[src/rtl/ksa_pkg.sv]
// Shared types and constants for the RC4 key-search sequencer and its helpers.
package ksa_pkg;

   typedef enum logic [2:0] {
      S_IDLE     = 3'd0,
      S_INIT     = 3'd1,
      S_SHUFFLE  = 3'd2,
      S_DECRYPT  = 3'd3,
      S_CHECK    = 3'd4,
      S_NEXT_KEY = 3'd5,
      S_FOUND    = 3'd6,
      S_FAIL     = 3'd7
   } ks_state_t;

   localparam logic [1:0] MEM_SEL_INIT = 2'd0;
   localparam logic [1:0] MEM_SEL_SHUF = 2'd1;
   localparam logic [1:0] MEM_SEL_DEC  = 2'd2;
   localparam logic [1:0] MEM_SEL_NONE = 2'd3;

   localparam logic [7:0] CHAR_LO    = 8'h61;
   localparam logic [7:0] CHAR_HI    = 8'h7A;
   localparam logic [7:0] CHAR_SPACE = 8'h20;

   // S-memory owner for a given sequencer state; NONE also gates wren downstream.
   function automatic logic [1:0] mem_sel_for(input ks_state_t s);
      case (s)
         S_INIT:    return MEM_SEL_INIT;
         S_SHUFFLE: return MEM_SEL_SHUF;
         S_DECRYPT: return MEM_SEL_DEC;
         default:   return MEM_SEL_NONE;
      endcase
   endfunction

   function automatic logic is_stage(input ks_state_t s);
      return (s == S_INIT) || (s == S_SHUFFLE) || (s == S_DECRYPT);
   endfunction

endpackage

[src/rtl/char_checker.sv]
// Plaintext character filter: lowercase letter or space counts as a valid decrypted byte.
module char_checker
   import ksa_pkg::*;
(
   input  logic [7:0] data,
   output logic       valid
);

   assign valid = ((data >= CHAR_LO) && (data <= CHAR_HI)) || (data == CHAR_SPACE);

endmodule

[src/rtl/key_search_ctrl.sv]
// Brute-force RC4 key-search sequencer: runs init/shuffle/decrypt per candidate key,
// snoops DM writes for a plaintext-looking message and advances the key until one passes.
module key_search_ctrl
   import ksa_pkg::*;
#(
   parameter int               KEY_W   = 24,
   parameter logic [KEY_W-1:0] KEY_MAX = 24'h3FFFFF,
   parameter int               MSG_LEN = 32,
   parameter int               TIMEOUT = 1024
)
(
   input  logic             clk,
   input  logic             reset_n,
   input  logic             start,
   input  logic [KEY_W-1:0] key_first,
   output logic [2:0]       stage_start,
   input  logic [2:0]       stage_done,
   output logic [1:0]       mem_sel,
   output logic [KEY_W-1:0] key,
   input  logic             dm_wren,
   input  logic [7:0]       dm_wrdata,
   output logic             busy,
   output logic             found,
   output logic             fail,
   output logic             timeout_err,
   output logic [2:0]       state_dbg
);

   localparam int TCNT_W = (TIMEOUT > 1) ? $clog2(TIMEOUT) : 1;
   localparam int BCNT_W = $clog2(MSG_LEN + 1);
   localparam logic [TCNT_W-1:0] TCNT_LAST = TCNT_W'(TIMEOUT - 1);
   localparam logic [BCNT_W-1:0] BCNT_MAX  = BCNT_W'(MSG_LEN);

   ks_state_t         state, next_state;
   logic [TCNT_W-1:0] tcnt, tcnt_d;
   logic [BCNT_W-1:0] bcnt, bcnt_d;
   logic              bad, bad_d;
   logic [KEY_W-1:0]  key_d;
   logic [2:0]        stage_start_d;
   logic [1:0]        mem_sel_d;
   logic              busy_d, found_d, fail_d, timeout_err_d;
   logic              char_ok, accept, timeout_hit, checked;

   char_checker u_char_checker (
      .data  (dm_wrdata),
      .valid (char_ok)
   );

   assign state_dbg = state;
   assign accept    = start && ((state == S_IDLE) || (state == S_FOUND) || (state == S_FAIL));
   assign checked   = (state == S_DECRYPT) && dm_wren && (bcnt < BCNT_MAX);

   // Stage handshake: stage_start[i] is a one-cycle pulse on the first cycle of the
   // stage state; the loop answers with a one-cycle stage_done[i]. Only the bit of the
   // active stage is honoured; anything else on stage_done is dropped.
   always_comb begin
      next_state  = state;
      timeout_hit = 1'b0;
      case (state)
         S_IDLE, S_FOUND, S_FAIL: begin
            if (start) next_state = S_INIT;
         end
         S_INIT: begin
            if (stage_done[0]) next_state = S_SHUFFLE;
            else if (tcnt == TCNT_LAST) begin
               next_state  = S_FAIL;
               timeout_hit = 1'b1;
            end
         end
         S_SHUFFLE: begin
            if (stage_done[1]) next_state = S_DECRYPT;
            else if (tcnt == TCNT_LAST) begin
               next_state  = S_FAIL;
               timeout_hit = 1'b1;
            end
         end
         S_DECRYPT: begin
            if (stage_done[2]) next_state = S_CHECK;
            else if (tcnt == TCNT_LAST) begin
               next_state  = S_FAIL;
               timeout_hit = 1'b1;
            end
         end
         S_CHECK: begin
            // >= so a key_first above KEY_MAX gets exactly one attempt and never wraps
            if (!bad)               next_state = S_FOUND;
            else if (key >= KEY_MAX) next_state = S_FAIL;
            else                    next_state = S_NEXT_KEY;
         end
         S_NEXT_KEY: next_state = S_INIT;
         default:    next_state = S_IDLE;
      endcase
   end

   always_comb begin
      stage_start_d = 3'b000;
      if (next_state != state) begin
         case (next_state)
            S_INIT:    stage_start_d = 3'b001;
            S_SHUFFLE: stage_start_d = 3'b010;
            S_DECRYPT: stage_start_d = 3'b100;
            default:   stage_start_d = 3'b000;
         endcase
      end
      mem_sel_d     = mem_sel_for(next_state);
      busy_d        = !((next_state == S_IDLE) || (next_state == S_FOUND) || (next_state == S_FAIL));
      found_d       = (next_state == S_FOUND);
      fail_d        = (next_state == S_FAIL);
      timeout_err_d = timeout_hit || ((state == S_FAIL) && (next_state == S_FAIL) && timeout_err);
      tcnt_d        = ((next_state == state) && is_stage(state)) ? tcnt + 1'b1 : '0;

      key_d = key;
      if (accept)                   key_d = key_first;
      else if (state == S_NEXT_KEY) key_d = key + 1'b1;

      bad_d = bad;
      if (accept || (state == S_NEXT_KEY)) bad_d = 1'b0;
      else if (checked && !char_ok)        bad_d = 1'b1;

      bcnt_d = '0;
      if ((state == S_DECRYPT) && (next_state == S_DECRYPT))
         bcnt_d = checked ? bcnt + 1'b1 : bcnt;
      else if (state == S_DECRYPT)
         bcnt_d = '0;
   end

   always_ff @(posedge clk or negedge reset_n) begin
      if (!reset_n) begin
         state       <= S_IDLE;
         stage_start <= 3'b000;
         mem_sel     <= MEM_SEL_NONE;
         key         <= '0;
         busy        <= 1'b0;
         found       <= 1'b0;
         fail        <= 1'b0;
         timeout_err <= 1'b0;
         bad         <= 1'b0;
         tcnt        <= '0;
         bcnt        <= '0;
      end else begin
         state       <= next_state;
         stage_start <= stage_start_d;
         mem_sel     <= mem_sel_d;
         key         <= key_d;
         busy        <= busy_d;
         found       <= found_d;
         fail        <= fail_d;
         timeout_err <= timeout_err_d;
         bad         <= bad_d;
         tcnt        <= tcnt_d;
         bcnt        <= bcnt_d;
      end
   end

endmodule
[config.mk]
export PLATFORM = asap7
export DESIGN_NAME = key_search_ctrl
export DESIGN_NICKNAME = d
export VERILOG_FILES = /design/src/rtl/ksa_pkg.sv /design/src/rtl/char_checker.sv /design/src/rtl/key_search_ctrl.sv
export SDC_FILE = /design/constraint.sdc
export NUM_CORES = 1
export LEC_CHECK = 0
export BUFFER_PORTS_ARGS = -buffer_cell BUFx2_ASAP7_75t_R
export CORE_ASPECT_RATIO = 1.1
export CORE_MARGIN = 1
export CORE_UTILIZATION = 55
export CORNER = TC
export DETAILED_ROUTE_END_ITERATION = 10
export PLACE_DENSITY = 0.88
export SLEW_MARGIN = 20
export SYNTH_ARGS = -nofsm -noshare
export SYNTH_HDL_FRONTEND = slang
export SYNTH_SLANG_ARGS = --single-unit
[constraint.sdc]
# times in ps, capacitances in fF
create_clock -name clk -period 410 [get_ports clk]
set_input_delay 0 -clock clk [delete_from_list [all_inputs] [get_ports clk]]
set_output_delay 0 -clock clk [all_outputs]
set_load 10 [all_outputs]
==> summary.md <==
| Metric | Value |
|---|---|
| Reg2reg setup slack | `43 ps` |
| Routed vias/inst | `6.16` |
| Worst r2r dst | `bcnt[1]$_DFFE_PN0P_` |
| FF-to-FF path depth | `7` |
| First-pass GRT wire length | `1.62 mm` |
| Die Y | `11.6 microns` |
| Fin crit period | `367 ps` |
| Relative slew margins | `62.0%` |
| Unrepaired setup endpoints after global routing | `false` |
| Post-DP HPWL | `700 microns` |
| Drt wl/cell | `1.61 microns` |
| Placer Congestion | `between 0.5 and 0.6` |
| Nets@finish | `571` |
| Total Wirelength | `around 970 microns` |
| Resize count post-CTS | `0` |
| Period utilization | `89.6%` |
| Critical path arrival | `407 ps` |
| H-Tree Depth | `2` |
| CP Data Required Time | `450 ps` |
| Synth unique cells | `34` |
| Routed M4 length | `101 microns` |
| Setup CP Type | `reg -> reg` |
| R2R Path Start | `key[15]$_DFFE_PN0P_` |
| Leakage | `~43 nW` |
| IO Pins | `between 70 and 80` |
| CP Max Fanout | `6` |
| Critical Path Sink | `bcnt[1]$_DFFE_PN0P_` |
| Slew Viols, Final | `0` |
| Tot Pwr | `0.000902 W` |
| TritonCTS clock tree | `built` |
| Synth top area cells | `DFFASRHQNx1 44%, XNOR2x2 5.3%, OR3x1 5.0%, AO21x1 4.8%, AND2x2 4.6%` |
| DP Area | `55.1 sq um` |
| Vias in the first global route | `3770` |
| Post-route antenna net violation count | `0` |
| Rows | `35` |
| Worst slew pin tran | `122 ps` |
| Design area | `slightly above 60 sq um` |
| Top-area cell type share of the netlist area | `between 40% and 50%` |
| Fmax | `2720 MHz` |
| Cell Area, Synth | `roughly 46 sq um` |
| Largest net degree at the start of global routing | `28` |
| Syn-to-layout area delta | `33.8%` |
| Clk Latency, worst-skew pair | `between 50 and 60 ps` |
| Total grt overflow | `0` |
| MaxCap Viol Count | `0` |
| Gr usage total | `9.82%` |
| Maximum clock insertion buffer count | `2` |
| Initial Utilization | `between 50% and 60%` |
| Setup crit start kind | `register` |
| Min-Delay Path Class | `in -> reg` |
| Core area | `81.6 sq um` |
| Vias | `between 3000 and 4000` |
| YS warnings | `1` |
| Flip-flop and latch count after synthesis | `53` |
| Final design utilization | `74.9%` |
| Fin. Hold Viols | `0` |
| CTS Buf Count | `5` |
| Worst VDD drop | `4.51 mV` |
| Die area | `124 sq um` |
| Final setup vio count | `0` |
| Clk_skew | `8.34 ps` |
| N_diodes | `0` |
| First-pass detailed-route iteration total | `3` |
| CP startpoint | `key[15]$_DFFE_PN0P_` |
| Reg clk slew, reported paths | `roughly 50 ps` |
| Post-synthesis area per instance | `roughly 0.14 sq um` |
| PD cells | `14700 nW/um^2` |
| Cells after Synth | `330` |
| Post-synth top flop | `DFFASRHQNx1` |
| Horiz. Die Dim | `between 10 and 15 microns` |
| DR WL M3 | `531 microns` |
| I/O Buffers | `74` |
| Drt drc | `0` |
| Share of cells above drive strength 1 | `a little under half` |
| Commonest non-fill, non-tap cell in the layout | `BUFx2` |
| Largest area contributor in the netlist | `DFFASRHQNx1` |
| Crit end category | `register` |
| Synth async-reset ratio | `between 90% and 100%` |
| Most frequent cells in the layout | `154 x BUFx2, 53 x DFFASRHQNx1, 53 x TIEHIx1` |
| Final TNS setup | `0 ps` |
| M2 wire length | `just under 300 microns` |
| DRC violation total after the first TritonRoute iteration | `72` |
| Num Clock Sinks | `53` |
| Sequential-to-total area share from yosys stat | `43.9%` |
| Run status | `finished clean` |
| Root Driver | `BUFx2` |
metal layers:
metal  track usage (%)  up-vias  part of all wire [%]
M6                   0        0                     0
M2                19.1     1940                    30
M3                22.6      258                    55
M1                   -     1463                     -
M5                3.49        0                   4.5
M7                   0        -                     0
M4                2.23       53                    10
where the power goes:
part           leakage (nW)  internal, W  switching [W]
logic                  33.6     0.000223       0.000357
clock network         0.725    0.0000241      0.0000465
registers              8.45     0.000197      0.0000535
cells in the mapped netlist, types with 2 or more instances:
| master | instances |
|---|---|
| AND3x2 | 7 |
| OAI21x1 | 9 |
| OR3x1 | 26 |
| AO21x1 | 25 |
| AND2x2 | 24 |
| DFFASRHQNx1 | 53 |
| OR4x1 | 12 |
| INVx2 | 3 |
| NAND2x1 | 18 |
| OR5x1 | 6 |
| OA31x2 | 2 |
| OA21x2 | 8 |
| OR2x2 | 13 |
| XNOR2x2 | 15 |
| XOR2x2 | 4 |
| AOI211x1 | 2 |
| NOR2x1 | 8 |
| INVx1 | 47 |
| AND4x1 | 5 |
| AND3x1 | 10 |
| AO221x1 | 2 |
| BUFx2 | 11 |
| OA211x2 | 7 |
| AOI21x1 | 3 |
kinds of logic (layout without fill, tap and decap cells):
family | count (synthesis) | after routing | synth area share, %
AOI/OAI and AO/OA | 64 | 64 | 16.0
DFF | 53 | 53 | 43.9
xor gates and xnor gates | 19 | 19 | 6.66
and+or+nand+nor | 131 | 131 | 26.3
buffers and inverters | 62 | 213 | 6.95
other | 1 | 53 | 0.0957
registers in the layout (all words and copies together) (netlist names):
name,cells
key,24
tcnt,10
bcnt,6
stage_start,3
state_dbg,3
mem_sel,2
bad,1
busy,1
fail,1
found,1
timeout_err,1
stage by stage:
stage	worst slack (ps)	std cells	hold slack (ps)
5_1_grt	35.0	603	0.314
2_1_floorplan	57.2	382	-26.7
6_report	42.7	603	0.590
3_5_place_dp	54.4	521	24.1
3_3_place_gp	59.9	521	24.3
4_1_cts	46.5	603	1.64
how the worst min path moves through the flow:
stage | from | to | slack [ps] | cells past startpoint
2_1_floorplan | reset_n | mem_sel[0]$_DFF_PN1_ | -27 | 0
3_3_place_gp | reset_n | state_dbg[0]$_DFF_PN0_ | 24 | 1
3_5_place_dp | reset_n | state_dbg[0]$_DFF_PN0_ | 24 | 1
4_1_cts | key_first[20] | key[20]$_DFFE_PN0P_ | 2 | 5
5_1_grt | key_first[23] | key[23]$_DFFE_PN0P_ | 0.3 | 5
6_report | key_first[15] | key[15]$_DFFE_PN0P_ | 0.6 | 5
layout make-up:
cell class / instances / area, sq um
Clock buffer: 7 / 0.612
Clock inverter: 1 / 0.0729
Fill cell: 398 / 20.5
Inverter: 50 / 2.23
Multi-Input combinational cell: 214 / 22.4
Sequential cell: 53 / 20.1
Tap cell: 70 / 2.04
Tie cell: 53 / 2.32
Timing Repair Buffer: 155 / 11.4
critical path, stage by stage, from the launching register on:
cell	delay, ps
DFFASRHQNx1	87
OR5x1	61
OR5x1	54
OR3x1	37
AND3x2	27
INVx2	14
AND3x2	37
AND3x1	29
repair_timing:
action                    CTS  global route
hold buffers               74             0
setup buffers               0             0
hold endpoints to repair   63             0
Note: power is estimated with default switching activity, not from simulation.
